File: src/rtl/uart_tx_arb_if.sv
// Byte-stream bundle between the requesters, the arbiter and the shared UART TX FIFO.
// The arbiter sits on the slave side; the requesters and the FIFO together form the master side.
interface uart_tx_arb_if #(
  parameter int NUM_REQ = 4
);
  logic [NUM_REQ*8-1:0] req_data;
  logic [NUM_REQ-1:0]   req_valid;
  logic [NUM_REQ-1:0]   req_last;
  logic [NUM_REQ-1:0]   req_ready;
  logic [7:0]           tx_fifo_data;
  logic                 tx_fifo_valid;
  logic                 tx_fifo_ready;

  modport master (
    output req_data, req_valid, req_last, tx_fifo_ready,
    input  req_ready, tx_fifo_data, tx_fifo_valid
  );

  modport slave (
    input  req_data, req_valid, req_last, tx_fifo_ready,
    output req_ready, tx_fifo_data, tx_fifo_valid
  );
endinterface

File: src/rtl/uart_tx_arb.sv
// Round-robin packet arbiter that feeds several byte streams into one UART TX FIFO.
// A granted requester keeps the FIFO until its last byte or an idle timeout.
module uart_tx_arb #(
  parameter int NUM_REQ = 4,
  parameter int TIMEOUT = 4096,
  localparam int GW = (NUM_REQ > 1) ? $clog2(NUM_REQ) : 1,
  localparam int CW = (TIMEOUT > 1) ? $clog2(TIMEOUT) : 1
) (
  input  logic          aclk,
  input  logic          aresetn,
  uart_tx_arb_if.slave  bus,
  output logic [GW-1:0] grant_id,
  output logic          busy,
  output logic          err_timeout
);

  typedef enum logic [1:0] {
    ARB_IDLE = 2'b00,
    ARB_XFER = 2'b01
  } state_e;

  localparam logic [CW-1:0] CNT_MAX = CW'(TIMEOUT - 1);

  state_e               state_q, state_d;
  logic [GW-1:0]        grant_q, grant_d;
  logic [GW-1:0]        last_q, last_d;
  logic [CW-1:0]        cnt_q, cnt_d;
  logic [7:0]           data_q, data_d;
  logic                 valid_q, valid_d;
  logic                 err_q, err_d;

  logic [GW-1:0]        sel;
  logic                 sel_found;
  int                   rr_idx;
  logic [GW-1:0]        rr_sel;
  logic                 ready_g;
  logic                 g_valid;
  logic                 g_last;
  logic [7:0]           g_data;
  logic                 accept;
  logic                 stall;
  logic [NUM_REQ-1:0]   ready_vec;

  // First valid requester, searching upward from the one after the previous grantee.
  always_comb begin
    sel       = '0;
    sel_found = 1'b0;
    rr_idx    = 0;
    rr_sel    = '0;
    for (int k = 1; k <= NUM_REQ; k++) begin
      rr_idx = int'(last_q) + k;
      if (rr_idx >= NUM_REQ) begin
        rr_idx = rr_idx - NUM_REQ;
      end
      rr_sel = GW'(rr_idx);
      if (!sel_found && bus.req_valid[rr_sel]) begin
        sel       = rr_sel;
        sel_found = 1'b1;
      end
    end
  end

  always_comb begin
    g_valid   = bus.req_valid[grant_q];
    g_last    = bus.req_last[grant_q];
    g_data    = bus.req_data[grant_q*8 +: 8];
    ready_g   = !valid_q || bus.tx_fifo_ready;
    accept    = (state_q == ARB_XFER) && g_valid && ready_g;
    stall     = valid_q && !bus.tx_fifo_ready;
    ready_vec = '0;
    if (state_q == ARB_XFER) begin
      ready_vec[grant_q] = ready_g;
    end
  end

  always_comb begin
    state_d = state_q;
    grant_d = grant_q;
    last_d  = last_q;
    cnt_d   = cnt_q;
    data_d  = data_q;
    valid_d = valid_q;
    err_d   = 1'b0;

    if (valid_q && bus.tx_fifo_ready) begin
      valid_d = 1'b0;
    end
    if (accept) begin
      data_d  = g_data;
      valid_d = 1'b1;
    end

    case (state_q)
      ARB_IDLE: begin
        if (sel_found) begin
          grant_d = sel;
          cnt_d   = '0;
          state_d = ARB_XFER;
        end
      end
      ARB_XFER: begin
        if (accept) begin
          cnt_d = '0;
          if (g_last) begin
            state_d = ARB_IDLE;
            last_d  = grant_q;
          end
        // Only a silent requester ages the grant; a FIFO stall freezes the count.
        end else if (!g_valid && !stall) begin
          if (cnt_q == CNT_MAX) begin
            state_d = ARB_IDLE;
            last_d  = grant_q;
            err_d   = 1'b1;
            cnt_d   = '0;
          end else begin
            cnt_d = cnt_q + 1'b1;
          end
        end
      end
      default: begin
        state_d = ARB_IDLE;
      end
    endcase
  end

  always_ff @(posedge aclk or negedge aresetn) begin
    if (!aresetn) begin
      state_q <= ARB_IDLE;
      grant_q <= '0;
      last_q  <= GW'(NUM_REQ - 1);
      cnt_q   <= '0;
      data_q  <= 8'h00;
      valid_q <= 1'b0;
      err_q   <= 1'b0;
    end else begin
      state_q <= state_d;
      grant_q <= grant_d;
      last_q  <= last_d;
      cnt_q   <= cnt_d;
      data_q  <= data_d;
      valid_q <= valid_d;
      err_q   <= err_d;
    end
  end

  assign bus.req_ready     = ready_vec;
  assign bus.tx_fifo_data  = data_q;
  assign bus.tx_fifo_valid = valid_q;
  assign grant_id          = grant_q;
  assign busy              = (state_q == ARB_XFER);
  assign err_timeout       = err_q;

endmodule

File: src/flat_wrapper.sv
// flat-port wrapper written by rule: the top's interface ports become plain ports
module uart_tx_arb_flat 
#(
  parameter int NUM_REQ = 4,
  parameter int TIMEOUT = 4096,
  localparam int GW = (NUM_REQ > 1) ? $clog2(NUM_REQ) : 1,
  localparam int CW = (TIMEOUT > 1) ? $clog2(TIMEOUT) : 1
)
  (aclk, aresetn, grant_id, busy, err_timeout, bus_req_data, bus_req_valid, bus_req_last, bus_tx_fifo_ready, bus_req_ready, bus_tx_fifo_data, bus_tx_fifo_valid);
  uart_tx_arb_if #(.NUM_REQ(NUM_REQ)) bus_i ();
  input  logic aclk;
  input  logic aresetn;
  output logic [GW-1:0] grant_id;
  output logic busy;
  output logic err_timeout;
  input wire logic [$bits(bus_i.req_data)-1:0] bus_req_data;
  input wire logic [$bits(bus_i.req_valid)-1:0] bus_req_valid;
  input wire logic [$bits(bus_i.req_last)-1:0] bus_req_last;
  input wire logic [$bits(bus_i.tx_fifo_ready)-1:0] bus_tx_fifo_ready;
  output wire logic [$bits(bus_i.req_ready)-1:0] bus_req_ready;
  output wire logic [$bits(bus_i.tx_fifo_data)-1:0] bus_tx_fifo_data;
  output wire logic [$bits(bus_i.tx_fifo_valid)-1:0] bus_tx_fifo_valid;
  assign bus_i.req_data = bus_req_data;
  assign bus_i.req_valid = bus_req_valid;
  assign bus_i.req_last = bus_req_last;
  assign bus_i.tx_fifo_ready = bus_tx_fifo_ready;
  assign bus_req_ready = bus_i.req_ready;
  assign bus_tx_fifo_data = bus_i.tx_fifo_data;
  assign bus_tx_fifo_valid = bus_i.tx_fifo_valid;
  uart_tx_arb #(.NUM_REQ(NUM_REQ), .TIMEOUT(TIMEOUT)) u_core (.aclk(aclk), .aresetn(aresetn), .bus(bus_i), .grant_id(grant_id), .busy(busy), .err_timeout(err_timeout));
endmodule
File: config.mk
export PLATFORM = asap7
export DESIGN_NAME = uart_tx_arb_flat
export DESIGN_NICKNAME = d
export VERILOG_FILES = /design/src/rtl/uart_tx_arb_if.sv /design/src/rtl/uart_tx_arb.sv /design/src/flat_wrapper.sv
export SDC_FILE = /design/constraint.sdc
export NUM_CORES = 1
export LEC_CHECK = 0
export BUFFER_PORTS_ARGS = -buffer_cell BUFx3_ASAP7_75t_R
export CELL_PAD_IN_SITES_DETAIL_PLACEMENT = 0
export CELL_PAD_IN_SITES_GLOBAL_PLACEMENT = 1
export CORE_ASPECT_RATIO = 1.1
export CORE_UTILIZATION = 41
export CORNER = BC
export CTS_CLUSTER_SIZE = 30
export DETAILED_ROUTE_END_ITERATION = 12
export MAX_ROUTING_LAYER = M5
export PLACE_DENSITY = 0.88
export REMOVE_ABC_BUFFERS = 1
export SETUP_SLACK_MARGIN = 10.0
export SLEW_MARGIN = 10
export SYNTH_ARGS = -nofsm -noshare
export SYNTH_HDL_FRONTEND = slang
export SYNTH_SLANG_ARGS = --single-unit
File: constraint.sdc
# times in ps, capacitances in fF
create_clock -name aclk -period 241 [get_ports aclk]
set_input_delay 72.3 -clock aclk [delete_from_list [all_inputs] [get_ports aclk]]
set_output_delay 72.3 -clock aclk [all_outputs]
set_load 2 [all_outputs]
File: asap7_excerpts/config.mk
# Excerpt of asap7/config.mk
# A value set with ?= is a default, which the design's own settings replace.
export DONT_USE_CELLS          = *x1p*_ASAP7* *xp*_ASAP7*
export DONT_USE_CELLS          += SDF* ICG*
export MIN_ROUTING_LAYER       ?= M2
export MIN_CLK_ROUTING_LAYER   ?= M4
export MAX_ROUTING_LAYER       ?= M7
File: asap7_excerpts/tech.lef
# Excerpt of asap7/lef/asap7_tech_1x_201209.lef
LAYER M1
  TYPE ROUTING ;
  DIRECTION VERTICAL ;
  PITCH 0.036 ;
  WIDTH 0.018 ;
END M1
LAYER M2
  TYPE ROUTING ;
  DIRECTION HORIZONTAL ;
  WIDTH 0.018 ;
  PITCH 0.045 0.036 ;
END M2
LAYER M3
  TYPE ROUTING ;
  DIRECTION VERTICAL ;
  PITCH 0.036 ;
  WIDTH 0.018 ;
END M3
LAYER M4
  TYPE ROUTING ;
  DIRECTION HORIZONTAL ;
  PITCH 0.048 ;
  WIDTH 0.024 ;
END M4
LAYER M5
  TYPE ROUTING ;
  DIRECTION VERTICAL ;
  PITCH 0.048 ;
  WIDTH 0.024 ;
END M5
LAYER M6
  TYPE ROUTING ;
  DIRECTION HORIZONTAL ;
  PITCH 0.064 ;
  WIDTH 0.032 ;
END M6
LAYER M7
  TYPE ROUTING ;
  DIRECTION VERTICAL ;
  PITCH 0.064 ;
  WIDTH 0.032 ;
  TYPE ROUTING ;
  DIRECTION VERTICAL ;
END M7
# Excerpt of asap7/lef/asap7sc7p5t_28_R_1x_220121a.lef
SITE asap7sc7p5t
  CLASS CORE ;
  SIZE 0.054 BY 0.270 ;
END asap7sc7p5t
File: asap7_excerpts/setRC.tcl
# Excerpt of asap7/setRC.tcl
# kohm/um and fF/um, for estimates until the routed wires are extracted.
set_layer_rc -layer M2 -resistance 4.62311E-02 -capacitance 1.84542E-01
set_layer_rc -layer M3 -resistance 3.63251E-02 -capacitance 1.53955E-01
set_layer_rc -layer M4 -resistance 2.03083E-02 -capacitance 1.89434E-01
set_layer_rc -layer M5 -resistance 1.93005E-02 -capacitance 1.71593E-01
set_layer_rc -layer M6 -resistance 1.18619E-02 -capacitance 1.76146E-01
set_layer_rc -layer M7 -resistance 1.25311E-02 -capacitance 1.47030E-01
set_wire_rc -signal -resistance 3.23151E-02 -capacitance 1.73323E-01
set_wire_rc -clock -resistance 5.13971E-02 -capacitance 1.44549E-01
File: asap7_excerpts/cells.lib
/* Excerpt of the cell library that the flow read, with its values unchanged. Cells: for some kinds
   of gate, the type with the most total area after synthesis (run 1). It also covers part of the
   worst setup path after synthesis (run 1). Some of that path's arcs have their delay table, in
   full. The other tables are samples, cut to their first index points. Units and nominal
   conditions, the same in each file, are given once. Other cells, attributes and tables are
   omitted. */
/* asap7/lib/NLDM/asap7sc7p5t_INVBUF_RVT_FF_nldm_220122.lib.gz */
library (asap7sc7p5t_INVBUF_RVT_FF_nldm_211120) {
  delay_model : table_lookup;
  capacitive_load_unit (1,ff);
  leakage_power_unit : "1pW";
  time_unit : "1ps";
  voltage_unit : "1V";
  input_threshold_pct_fall : 50;
  input_threshold_pct_rise : 50;
  nom_temperature : 0;
  nom_voltage : 0.77;
  output_threshold_pct_fall : 50;
  output_threshold_pct_rise : 50;
  slew_lower_threshold_pct_fall : 10;
  slew_lower_threshold_pct_rise : 10;
  slew_upper_threshold_pct_fall : 90;
  slew_upper_threshold_pct_rise : 90;
  operating_conditions (PVT_0P77V_0C) {
    process : 1;
    temperature : 0;
    voltage : 0.77;
  }
  lu_table_template (delay_template_7x7_x1) {
    variable_1 : input_net_transition;
    variable_2 : total_output_net_capacitance;
  }
  cell (BUFx2_ASAP7_75t_R) {
    area : 0.0729;
    pin (Y) {
      direction : output;
      function : "A";
      timing () {
        related_pin : "A";
        timing_sense : positive_unate;
        timing_type : combinational;
        cell_fall (delay_template_7x7_x1) {
          index_1 ("5, 10, 20, 40, 80, 160, 320");
          index_2 ("1.44, 2.88, 5.76, 11.52, 23.04, 46.08, 92.16");
          values ( \
            "13.3951, 15.6055, 19.421, 26.363, 39.8217, 66.6058, 120.096", \
            "15.033, 17.2451, 21.0313, 27.9712, 41.4448, 68.2199, 121.71", \
            "18.1586, 20.3794, 24.1683, 31.066, 44.5322, 71.325, 124.821", \
            "22.9131, 25.2633, 29.1814, 36.1697, 49.6531, 76.4239, 129.922", \
            "29.5341, 32.0679, 36.0939, 43.2757, 56.7233, 83.4518, 136.725", \
            "38.7051, 41.5085, 45.8997, 53.2235, 66.7106, 93.3994, 146.873", \
            "51.8613, 55.0698, 59.9474, 67.7138, 81.4166, 108.192, 161.789" \
          );
        }
      }
    }
    pin (A) {
      direction : input;
      capacitance : 0.577042;
    }
  }
  cell (INVx1_ASAP7_75t_R) {
    area : 0.04374;
    leakage_power () {
      value : 32.6162;
    }
    pin (Y) {
      direction : output;
      function : "!A";
    }
    pin (A) {
      direction : input;
      capacitance : 0.683716;
    }
  }
}
/* asap7/lib/NLDM/asap7sc7p5t_OA_RVT_FF_nldm_211120.lib.gz */
library (asap7sc7p5t_OA_RVT_FF_nldm_211120) {
  power_lut_template (power_template_7x7_x1) {
    variable_1 : input_transition_time;
    variable_2 : total_output_net_capacitance;
  }
  cell (OA211x2_ASAP7_75t_R) {
    area : 0.11664;
    leakage_power () {
      value : 109.87;
    }
    pin (Y) {
      direction : output;
      function : "(A1 * B * C) + (A2 * B * C)";
      internal_power () {
        related_pin : "C";
        when : "(!A1 * A2 * B)";
        rise_power (power_template_7x7_x1) {
          index_1 ("5, 10");
          index_2 ("1.44, 2.88, 5.76");
          values ( \
            "0.241871, 0.248194, 0.257926", \
            "0.239628, 0.245737, 0.255553" \
          );
        }
      }
    }
    pin (A1) {
      direction : input;
      capacitance : 0.541166;
    }
    pin (A2) {
      direction : input;
      capacitance : 0.570419;
    }
    pin (B) {
      direction : input;
      capacitance : 0.437017;
    }
    pin (C) {
      direction : input;
      capacitance : 0.447261;
    }
  }
}
/* asap7/lib/NLDM/asap7sc7p5t_SIMPLE_RVT_FF_nldm_211120.lib.gz */
library (asap7sc7p5t_SIMPLE_RVT_FF_nldm_250407) {
  cell (NAND2x1_ASAP7_75t_R) {
    area : 0.08748;
    cell_leakage_power : 73.0228;
    leakage_power () {
      value : 73.0228;
    }
    pin (Y) {
      direction : output;
      function : "(!A) + (!B)";
    }
    pin (A) {
      direction : input;
      capacitance : 1.07898;
    }
    pin (B) {
      direction : input;
      capacitance : 1.08055;
    }
  }
}
/* asap7/lib/NLDM/asap7sc7p5t_SEQ_RVT_FF_nldm_220123.lib */
library (asap7sc7p5t_SEQ_RVT_FF_nldm_220123) {
  lu_table_template (delay_template_7x7) {
    variable_1 : input_net_transition;
    variable_2 : total_output_net_capacitance;
  }
  power_lut_template (passive_power_template_7x1) {
    variable_1 : input_transition_time;
  }
  cell (DFFASRHQNx1_ASAP7_75t_R) {
    area : 0.37908;
    leakage_power () {
      value : 190.671;
    }
    pin (QN) {
      direction : output;
      function : "IQN";
      timing () {
        related_pin : "CLK";
        timing_sense : non_unate;
        timing_type : rising_edge;
        cell_fall (delay_template_7x7) {
          index_1 ("5, 10, 20, 40, 80, 160, 320");
          index_2 ("0.72, 1.44, 2.88, 5.76, 11.52, 23.04, 46.08");
          values ( \
            "36.5224, 40.4407, 46.7566, 56.3899, 71.9257, 99.6584, 153.253", \
            "38.0546, 41.9779, 48.2945, 57.9249, 73.4601, 101.169, 154.744", \
            "40.8568, 44.7739, 51.0991, 60.73, 76.2625, 103.966, 157.508", \
            "45.0069, 48.9207, 55.2367, 64.8754, 80.4174, 108.155, 161.747", \
            "50.5199, 54.4289, 60.7485, 70.3828, 85.9414, 113.695, 167.257", \
            "57.7569, 61.6462, 67.9493, 77.5765, 93.1119, 120.851, 174.49", \
            "66.8251, 70.6945, 76.9778, 86.5942, 102.135, 129.85, 183.41" \
          );
        }
      }
    }
    pin (CLK) {
      direction : input;
      capacitance : 0.503152;
      internal_power () {
        when : "(!D * !RESETN * !SETN * !QN)";
        rise_power (passive_power_template_7x1) {
          index_1 ("5, 10, 20");
          values ( \
            "0.3345, 0.32966, 0.324972" \
          );
        }
      }
    }
    pin (D) {
      direction : input;
      capacitance : 0.623429;
    }
    pin (RESETN) {
      direction : input;
      capacitance : 0.802909;
    }
    pin (SETN) {
      direction : input;
      capacitance : 1.16446;
    }
    ff (IQN,IQNN) {
      clear : "!SETN";
      clocked_on : "CLK";
      next_state : "!D";
      preset : "!RESETN";
    }
  }
}
=== Word level (Yosys, flattened, before mapping) ===
Cells that the tools add are included.

* Bits of input ports: 43
* Memories: 0
* Word-level logic and storage cells: 109
* Register bits after elaboration: 28
* RAM bits: 0
* Memory bits (read-only): 0
* Output and inout port bits: 17
* Bits in latches: 0

* Order comparisons: 10
* $mul: 0
* Add/sub/neg operators: 9
* Shift operators: 1
* Divide/modulo/power cells: 0
* Mux-type cells: 48
* Eq/ne operators: 7
* Bitwise gates (word level): 1
* Reductions and logical operators: 26

{| class="wikitable"
|+ Operators with widths
! cell !! count
|-
| $mux 12 || 4
|-
| $mux 2 || 17
|-
| $shiftx 32x6->8 || 1
|-
| $pmux 12 s2 || 1
|-
| $mux 1 || 17
|-
| $lt 2x3->1 const B || 5
|-
| $add 12x1->12 const B || 1
|-
| $bmux 1 s2 || 6
|-
| $eq 12x12->1 const B || 1
|-
| $ge 3x3->1 const B || 3
|-
| $logic_and 1x1->1 || 9
|-
| $reduce_and 4->1 || 2
|-
| $reduce_bool 2->1 || 4
|-
| $sub 2x1->2 const B || 4
|-
| $logic_not 1->1 || 7
|-
| $add 2x2->3 const B || 2
|-
| $ne 3x1->1 const B || 2
|-
| $add 2x3->4 const B || 1
|-
| $and 4x4->4 || 1
|-
| $ge 4x3->1 const B || 1
|-
| $mux 4 || 1
|-
| $ne 2x1->1 const B || 2
|-
| $pmux 2 s2 || 1
|-
| $add 2x1->3 const B || 1
|-
| other kinds (8) || 8
|}

=== Depth between registers and ports, before layout ===
Gate-level depths: netlist (run 1).

* Word-level depth: 17
* Mapped depth: 7
* Mapped depth without buffers: 5

=== Least setup slack after synthesis (run 1) ===
OpenSTA, ideal clock, no wires.

* Path type: reg2out
* Start: register u_core.grant_q[0], in the netlist u_core.grant_id[0]
* End: output port bus_req_ready[1]
* Cell stages (with the launch flop): 6
* Data arrival time: 152.0 ps
* Buffers on the path: 3
* Path slack: 16.7 ps
* Required time: 168.7 ps
* Cells stage by stage: DFFASRHQNx1 > BUFx2 > BUFx2 > BUFx2 > INVx1 > AND3x1

* Word-level cells in the longest chain between the ends: 6
* Elaborated cells between the ends (all ways): 7
* Those cells by class: order compare (2); mux (3); bitwise (1); reduce/logical (1)

{| class="wikitable"
|+ RTL lines
! element !! line !! RTL
|-
| start, declared || uart_tx_arb.sv:25 || <nowiki>logic [GW-1:0] grant_q, grant_d;</nowiki>
|-
| start signal, assigned || uart_tx_arb.sv:137 || <nowiki>grant_q <= grant_d;</nowiki>
|-
| $lt 2x3->1 (implied by the code) / $ge 2x1->1 (equally long branches) || uart_tx_arb.sv:72 || <nowiki>ready_vec[grant_q] = ready_g;</nowiki>
|-
| $logic_and 1x1->1 (implied by the code) || uart_tx_arb.sv:72 ||
|-
| $mux 1 (implied by the code) || uart_tx_arb.sv:72 ||
|-
| $demux 1 s2 (*) || uart_tx_arb.sv:72 ||
|-
| $and 4x4->4 (no line) (*) || - ||
|-
| $mux 4 (*) || uart_tx_arb.sv:71 || <nowiki>if (state_q == ARB_XFER) begin</nowiki>
|-
| end, declared || flat_wrapper.sv:20 || <nowiki>output wire logic [$bits(bus_i.req_ready)-1:0] bus_req_ready;</nowiki>
|}

Every way passes the cells marked *; elsewhere a longest branch is shown, timed or not.

=== Worst setup path after layout (run 1) ===
* Start: register u_core.grant_q[0], in the netlist u_core.grant_id[0]
* End: output port bus_req_ready[2]

Same word-level chain as after synthesis.

=== Use of the excerpt's cells after synthesis (run 1) ===
{| class="wikitable"
|+ Cells by type
! cell type !! count !! total area (µm²)
|-
| DFFASRHQNx1 || 27 || 10.235
|-
| OA211x2 || 23 || 2.683
|-
| INVx1 || 51 || 2.231
|-
| NAND2x1 || 24 || 2.100
|-
| BUFx2 || 8 || 0.583
|-
| other types (25) || 103 || 10.556
|-
| total || 236 || 28.387
|}

=== Cell delays on the worst setup path before layout (run 1) ===
OpenSTA, ideal clock, no wires.

* Path type: reg2out
* Clock arrival at the launching flip-flop: 0.0 ps

{| class="wikitable"
|+ Arcs
! cell type !! pins !! edges !! input transition (ps) !! fanout !! load (fF) !! cell delay (ps) !! arrival at the output (ps)
|-
| DFFASRHQNx1 || CLK -> QN || rise -> fall || 0.0 || 1 || 0.58 || 34.2 || 34.2
|-
| BUFx2 || A -> Y || fall -> fall || 13.4 || 8 || 6.48 || 23.0 || 57.2
|-
| BUFx2 || A -> Y || fall -> fall || 19.1 || 10 || 8.51 || 27.2 || 84.4
|-
| BUFx2 || A -> Y || fall -> fall || 24.0 || 10 || 5.69 || 25.1 || 109.4
|-
| INVx1 || A -> Y || fall -> rise || 17.4 || 4 || 3.85 || 17.7 || 127.2
|-
| AND3x1 || B -> Y || rise -> rise || 26.1 || 1 || 2.00 || 24.8 || 152.0
|}

* Data arrival time: 152.0 ps
* Required time: 168.7 ps
* Path slack: 16.7 ps

==> reports/results.ini, run 1 <==
[drt]
postRouteAntennaNets=0
totalWireLength_um=582
drtPass1Iterations=3
route.detailed.drc=0
drtIter0Drc=62
wl_per_cell_um=1.485
vias=2342
via_per_inst=5.974

[grt]
grt_pass1_vias=2329
grt_max_degree=28
grt.overflow.total=0
grtUsageTotal_pct=9.141
grt_pass1_wl_um=981

[clock_tree]
root_buffer=BUFx2
h-tree-depth=1
cts-buffers-inserted=3
clk_path_buf_depth=2
numClockSinks=27
clk_latency_ps=38
cts.clk_slew.worst_paths_ps=34
hold_buffers=0
cts_tree=done

[setup_path]
cp-end-kind=primary output
critPathTopFamily=flip-flops
arrival_ps=160
slowest_delay_ps=57
cp_max_fo=22
required_ps=169
path_cells=BUFx6f -> AND3x1 -> BUFx3
cp.buffers_inverters=2
critPathLaunchType=register
slowest_stage=DFFASRHQNx1
critPathKind=register to primary output

[synth]
yosys.area_share.simple_pct=24.50
synth_area_um2=28.39
ys_warn_count=1
synth_area_leaders=DFFASRHQNx1, OA211x2, INVx1
synth_adder_area_share_pct=0
synth_cell_types=30
ys.flop_type=DFFASRHQNx1
synth_comb_area_leader=compound AO/OA/AOI/OAI gates
yosysTopAreaCell=DFFASRHQNx1
seq_area_frac_synth_pct=36.06
async_flop_share_pct=100.0
synth-seq-cells=27
yosysMostFrequentCell=INVx1
synth_compound_area_share_pct=27.32
synthDominantCellAreaShare_pct=36.06
synth.top_cells.by_count=INVx1, DFFASRHQNx1, NAND2x1
synth_xor_area_share_pct=0
syn_inst=236
syn_avg_cell_area_um2=0.1203

[sta]
relSlewSlack_pct=80.18
fin_worst_skew_ps=4.260
timing.final.ws_setup_ps=9.158
hold_viol=0
setup_violations=0
slew_viol_final=0
min_period_over_period_pct=96.20
fmax_mhz=4313
fin_crit_ps=231.8
grt_setup_unrepaired=yes
worst_slew_pin_slew_ps=63.42
fin_tns_setup_ps=0

[power]
power_density_nw_per_um2=29460
power.total_uw=1095
power_leakage_uw=0.01972
ir_drop_mv=6.875

[finish]
fillers=409
antenna_cells=0
drive_above_1_share_pct=37.20
nNetsFinal=372
final_core_util_pct=54.56
seq_area_um2=10.24
multi_input_area_um2=14.71
syn2layout_area_growth_pct=30.92

[placed_design]
io_buffers=59
place_hpwl_um=463.1
post-place-ws_ps=19.93
place_congestion=0.6110

[die]
fp.dieW_um=9.933
core_area_um2=68.12
start_util_pct=41.67
die_y_um=10.73
core.rowCount=32
ios=60
die_area_um2=106.5

[hold_path]
hold_class=primary input to asynchronous set/reset pin

[outcome]
status=finished, final reports clean

[flow_run]
drv_cap=0

power by group:
part | switching (uW) | internal, uW | total [uW]
combinational | 371 | 372 | 743
sequential | 58.9 | 221 | 279
clock | 49.8 | 22.4 | 72.2
total | 480 | 615 | 1090
final cells by class:
type	count	area share (%)
clock buffers	4	0.7846
flip-flops and latches	27	27.54
repair buffers	74	17.73
multi-input cells	144	39.58
well taps	64	5.022
inverters	52	6.159
tie cells	27	3.178
metrics by stage:
step / hold slack, ps / cells / cell area, um2
3_5_place_dp: 38.42 / 381 / 36.14
5_1_grt: 35.04 / 392 / 37.16
3_3_place_gp: 37.94 / 381 / 36.14
4_1_cts: 36.74 / 389 / 36.90
2_1_floorplan: 36.87 / 250 / 28.42
6_report: 36.04 / 392 / 37.16
per-layer routing:
layer / routed length, um / GRT usage (%)
M7: 0 / -
M6: 0 / -
M5: 34 / 3.249
M4: 44 / 2.071
M3: 277 / 13.81
M2: 225 / 15.21
placed cells by master, fill, tap and decap left out:
master,instances
AND2x2,3
AND3x1,9
AND4x1,5
AO21x1,18
AO22x1,1
AO32x1,2
AOI211x1,1
AOI21x1,1
AOI22x1,3
BUFx2,4
BUFx3,72
BUFx6f,2
DFFASRHQNx1,27
INVx1,51
INVx2,1
NAND2x1,24
NOR2x1,5
NOR3x1,1
OA211x2,23
OA21x2,6
OA31x2,1
OAI21x1,11
OAI22x1,2
OR2x2,4
OR2x4,2
OR3x1,14
OR3x4,1
OR4x1,4
OR4x2,3
TIEHIx1,27
timing repair:
action,CTS,global route
setup buffers,4,3
endpoints found under the setup margin,4,4
gates resized for setup,4,0
pin swaps,0,1
cell families after synthesis:
logic type,after synthesis
AOI/OAI and AO/OA,69
buffers and inverters,64
DFF,27
other,1
and+or+nand+nor,75
flip-flops by register name, summed over array words and instances (netlist names):
signal and cells:
u_core.cnt_q 12, u_core.bus.tx_fifo_data 8, u_core.grant_id 2, u_core.last_q 2, u_core.bus.tx_fifo_valid 1, u_core.err_timeout 1
u_core.state_q 1
final timing paths:
| check | from | to | slack [ps] | cells after the start |
|---|---|---|---|---|
| hold / removal | aresetn | u_core.cnt_q[2] | 36 | 1 |
| hold reg to reg | u_core.bus.tx_fifo_data[0] | u_core.bus.tx_fifo_data[0] | 39 | 1 |
| setup / recovery | u_core.grant_id[0] | bus_req_ready[2] | 9 | 3 |
| setup reg to reg | u_core.grant_id[0] | u_core.cnt_q[2] | 31 | 6 |
| min in group aclk | u_core.bus.tx_fifo_data[0] | u_core.bus.tx_fifo_data[0] | 39 | 1 |
| max in group asynchronous | aresetn | u_core.last_q[0] | 171 | 1 |
Power figures use the tool's default switching activity.
==> run 2, diff against run 1 <==
--- a/config.mk
+++ b/config.mk
@@ -8,7 +8,7 @@
 export BUFFER_PORTS_ARGS = -buffer_cell BUFx3_ASAP7_75t_R
 export CELL_PAD_IN_SITES_DETAIL_PLACEMENT = 0
 export CELL_PAD_IN_SITES_GLOBAL_PLACEMENT = 1
-export CORE_ASPECT_RATIO = 1.1
+export CORE_MARGIN = 2
 export CORE_UTILIZATION = 41
 export CORNER = BC
 export CTS_CLUSTER_SIZE = 30
==> run 2 against run 1 <==
Effect of this change:
- critical path type unchanged
- core utilization rose by 0.56 points
- non-clock buffer count is 3 lower
- worst hold slack lost 2.1 ps
- routed wire length rose by 11%
- flip-flop and latch count unchanged
- total power grew 1.3%
- largest cell class unchanged
- design area down 0.75%
==> reports/results.ini, run 2 (synthesis results as in run 1) <==
[drt]
totalWireLength_um=648
postRouteAntennaNets=0
route.detailed.drc=0
via_per_inst=6.096
drtPass1Iterations=4
drtIter0Drc=66
wl_per_cell_um=1.683
vias=2347

[clock_tree]
cts.clk_slew.worst_paths_ps=35
h-tree-depth=1
cts_tree=done
hold_buffers=0
cts-buffers-inserted=3
clk_latency_ps=38
numClockSinks=27
clk_path_buf_depth=2
root_buffer=BUFx2

[setup_path]
required_ps=169
cp_max_fo=5
cp-end-kind=primary output
critPathKind=register to primary output
arrival_ps=157
critPathLaunchType=register

[power]
clkPwrFrac_pct=8.8
power_density_nw_per_um2=30070
seqPwrFrac_pct=25.2
ir_drop_mv=7.525
switchingPower_uw=483.4
power_leakage_uw=0.01962
p_int_uw=626.0
pwr-share-comb_pct=66.0
swShare_pct=43.57

[placed_design]
place_congestion=0.5822
io_buffers=59
place_hpwl_um=520.2
place_area_um2=36.11

[finish]
design_area_um2=36.89
most-common-layout-cells=BUFx3, INVx1, DFFASRHQNx1, TIEHIx1, NAND2x1
largest_reg_flops=12
drive_above_1_share_pct=36.62
nNetsFinal=369
antenna_cells=0
syn2layout_area_growth_pct=29.94
top_register=u_core.cnt_q
final_common_cell=BUFx3

[sta]
fin_worst_skew_ps=3.810
relSlewSlack_pct=78.30
min_period_over_period_pct=95.19
setup_violations=0
holdWs_ps=33.97
hold_viol=0
worst_slew_pin_slew_ps=69.44
slew_viol_final=0
fmax_mhz=4359
fin_crit_ps=229.4
grt_setup_unrepaired=yes

[die]
core_area_um2=66.92
fp.dieW_um=12.32
start_util_pct=42.42
ios=60
core.rowCount=30
die_area_um2=151.8
die_y_um=12.32

[flow_run]
drv_cap=0

[grt]
grtUsageTotal_pct=6.637
grt.overflow.total=0
grt_pass1_vias=2114
grt_max_degree=28
grt_pass1_wl_um=1007

[hold_path]
hold_class=primary input to asynchronous set/reset pin

[outcome]
status=finished, final reports clean

## run 2: cell types whose count changed in the layout (fill, tap and decap cells not counted)
cell / previous run / this run
BUFx3: 72 / 70
BUFx6f: 2 / 1
BUFx2: 4 / 3
BUFx12: 0 / 1
## run 2: power by group through the flow
stage,clock network [uW],logic [uW],registers (uW)
floorplan,0,495,320
global placement,0,704,292
detailed placement,0,707,293
CTS,98.5,734,280
global route,103,764,284
finish,97.4,732,280
## run 2: path summary, 6_finish.rpt
path | endpoint | slack [ps] | from | cells after the start
max | bus_req_ready[0] | 12 | u_core.bus.tx_fifo_valid | 4
min | u_core.cnt_q[7] | 34 | aresetn | 1
max reg2reg | u_core.cnt_q[3] | 26 | u_core.grant_id[0] | 6
min reg2reg | u_core.bus.tx_fifo_data[0] | 39 | u_core.bus.tx_fifo_data[0] | 1
max in group asynchronous | u_core.last_q[0] | 169 | aresetn | 1
min in group aclk | u_core.bus.tx_fifo_data[0] | 39 | u_core.bus.tx_fifo_data[0] | 1
## run 2: timing repair
action,in CTS,in global routing
pin swaps,1,0
endpoints found under the setup margin,5,4
setup buffers,3,0
resized for setup,2,0
endpoints found under the hold margin,0,0
cloned,0,0
## run 2: area by class of cell
cell class	count	area, um2
fillers	376	30.03
inverters	52	2.289
well taps	60	1.750
tie cells	27	1.181
flip-flops and latches	27	10.24
repair buffers	71	6.269
multi-input cells	144	14.71
clock buffers	4	0.4520
## run 2: routing by layer
metal	vias to the layer above	routed length, um	share of wire (%)	GRT usage (%)
M7	-	0	0	-
M6	0	0	0	-
M3	142	283	44	9.217
M1	946	-	-	-
M2	1217	251	39	11.43
M5	0	57	8.8	3.154
M4	42	56	8.6	1.315
## run 2: stage by stage
| step | std cells | TNS, ps | utilization, % | setup slack [ps] | power, uW |
|---|---|---|---|---|---|
| after floorplan | 250 | -773.8 | - | -39.45 | 815.0 |
| final | 385 | 0 | 55.12 | 11.59 | 1109 |
| after CTS | 385 | 0 | 55.12 | 10.92 | 1113 |
| after detailed placement | 378 | 0 | 53.97 | 20.03 | 999.7 |
| after global routing | 385 | 0 | 55.12 | 6.303 | 1151 |
| after global placement | 378 | 0 | 53.97 | 20.46 | 996.1 |
## run 2: critical path: stages, from the launching register on
cell and delay, ps:
DFFASRHQNx1 51, NOR2x1 15, NOR2x1 18, AND3x1 20, BUFx3 14
==> run 3, diff against run 2 <==
--- a/config.mk
+++ b/config.mk
@@ -15,7 +15,6 @@
 export DETAILED_ROUTE_END_ITERATION = 12
 export MAX_ROUTING_LAYER = M5
 export PLACE_DENSITY = 0.88
-export REMOVE_ABC_BUFFERS = 1
 export SETUP_SLACK_MARGIN = 10.0
 export SLEW_MARGIN = 10
 export SYNTH_ARGS = -nofsm -noshare
==> run 3 against run 2 <==
Effect of this change:
- die area did not move
- global-route usage rose by 0.15 points
- via count rose by 0.98%
- register-to-register slack barely moved
- total power rose by 3.4%
- worst setup slack improved by 0.79 ps
- worst hold slack got worse by 0.48 ps
- design area rose by 1.9%
- core utilization rose by 1.1 points
- combinational power rose by 6.0%
- clock skew rose by 0.078 ps
- cell count rose by 1.6%
==> reports/results.ini, run 3 (synthesis results as in run 1) <==
[outcome]
status=finished, final reports clean

[finish]
most-common-layout-cells=BUFx3, INVx1, DFFASRHQNx1, TIEHIx1, NAND2x1
antenna_cells=0
nNetsFinal=375
final_common_cell=BUFx3
seq_area_um2=10.24
syn2layout_area_growth_pct=32.46
multi_input_area_um2=14.77
fillers=392
drive_above_1_share_pct=38.07
largest_reg_flops=12
top_register=u_core.cnt_q

[die]
die_area_um2=151.8
ios=60
fp.dieW_um=12.32
core.rowCount=30
die_y_um=12.32
start_util_pct=42.42
core_area_um2=66.92

[drt]
totalWireLength_um=653
wl_per_cell_um=1.670
drtIter0Drc=50
drtPass1Iterations=4
route.detailed.drc=0
vias=2370
via_per_inst=6.061
postRouteAntennaNets=0

[setup_path]
reg2reg_to=u_core.cnt_q[10]
slowest_delay_ps=49
setup.worst_path.start=u_core.bus.tx_fifo_valid
r2r_setup_slack_ps=26
cp_max_fo=6
critPathKind=register to primary output
cp-end-kind=primary output
arrival_ps=156
rr_worst_depth=5
path_cells=NOR2x1 -> NOR2x2 -> AND3x1 -> BUFx3
cp.buffers_inverters=1
critPathTopFamily=simple AND/OR/NAND/NOR gates
r2r-start=u_core.cnt_q[1]
required_ps=169
critPathLaunchType=register
slowest_stage=DFFASRHQNx1

[placed_design]
post-place-ws_ps=17.10
io_buffers=59
place_hpwl_um=527.1
place_congestion=0.5970

[power]
ir_drop_mv=6.926
power_leakage_uw=0.02021
power_density_nw_per_um2=30500

[grt]
grt_max_degree=28
grt_pass1_wl_um=1040
grtUsageTotal_pct=6.791
grt.overflow.total=0
grt_pass1_vias=2224

[clock_tree]
cts.clk_slew.worst_paths_ps=33
numClockSinks=27
clk_path_buf_depth=2
cts_tree=done
clk_latency_ps=38
hold_buffers=0
root_buffer=BUFx2
cts-buffers-inserted=3
h-tree-depth=1

[sta]
fin_crit_ps=228.6
timing.final.ws_setup_ps=12.38
min_period_over_period_pct=94.86
fin_worst_skew_ps=3.887
setup_violations=0
relSlewSlack_pct=78.99
fin_tns_setup_ps=0
worst_slew_pin_slew_ps=67.24
slew_viol_final=0
fmax_mhz=4374
hold_viol=0
grt_setup_unrepaired=yes
holdWs_ps=33.48

[flow_run]
drv_cap=0

[hold_path]
hold_class=primary input to asynchronous set/reset pin

[run 3: report_power, final]
group | switching (uW) | internal [uW]
logic | 383 | 392
clock network | 50.4 | 45.5
registers | 54.9 | 221
[run 3: metrics by stage]
step / utilization (%) / instances / total power, uW / cell area [um2]
after global routing: 56.19 / 391 / 1192 / 37.60
after floorplan: - / 262 / 855.2 / 29.52
after detailed placement: 53.92 / 377 / 998.2 / 36.09
final: 56.19 / 391 / 1147 / 37.60
after global placement: 53.92 / 377 / 993.3 / 36.09
after CTS: 55.36 / 386 / 1122 / 37.05
[run 3: worst max path at each step]
| stage | to | cells after the start |
|---|---|---|
| 2_1_floorplan | bus_req_ready[1] | 5 |
| 3_3_place_gp | bus_req_ready[1] | 5 |
| 3_5_place_dp | bus_req_ready[3] | 5 |
| 4_1_cts | bus_req_ready[3] | 4 |
| 5_1_grt | bus_req_ready[0] | 4 |
| 6_report | bus_req_ready[3] | 4 |
[run 3: cell type report]
class                      instances  share of cell area, %
multi-input combinational        144                  39.28
sequential                        27                  27.22
timing repair buffer              77                  18.42
inverter                          52                  6.088
tap                               60                  4.653
tie                               27                  3.141
clock buffer                       4                  1.202
[run 3: metal layers]
layer | GRT usage [%] | routed length (um) | vias up
M7 | - | 0 | -
M6 | - | 0 | 0
M5 | 4.017 | 76 | 0
M4 | 1.762 | 55 | 39
M3 | 8.915 | 278 | 113
M2 | 11.23 | 243 | 1260
M1 | - | - | 958
[run 3: what timing repair did]
action                                  in CTS  in global routing
setup buffers                                4                  5
endpoints found under the setup margin       4                  4
gates resized for setup                      1                  2
gates cloned                                 1                  0
pin swaps                                    1                  0
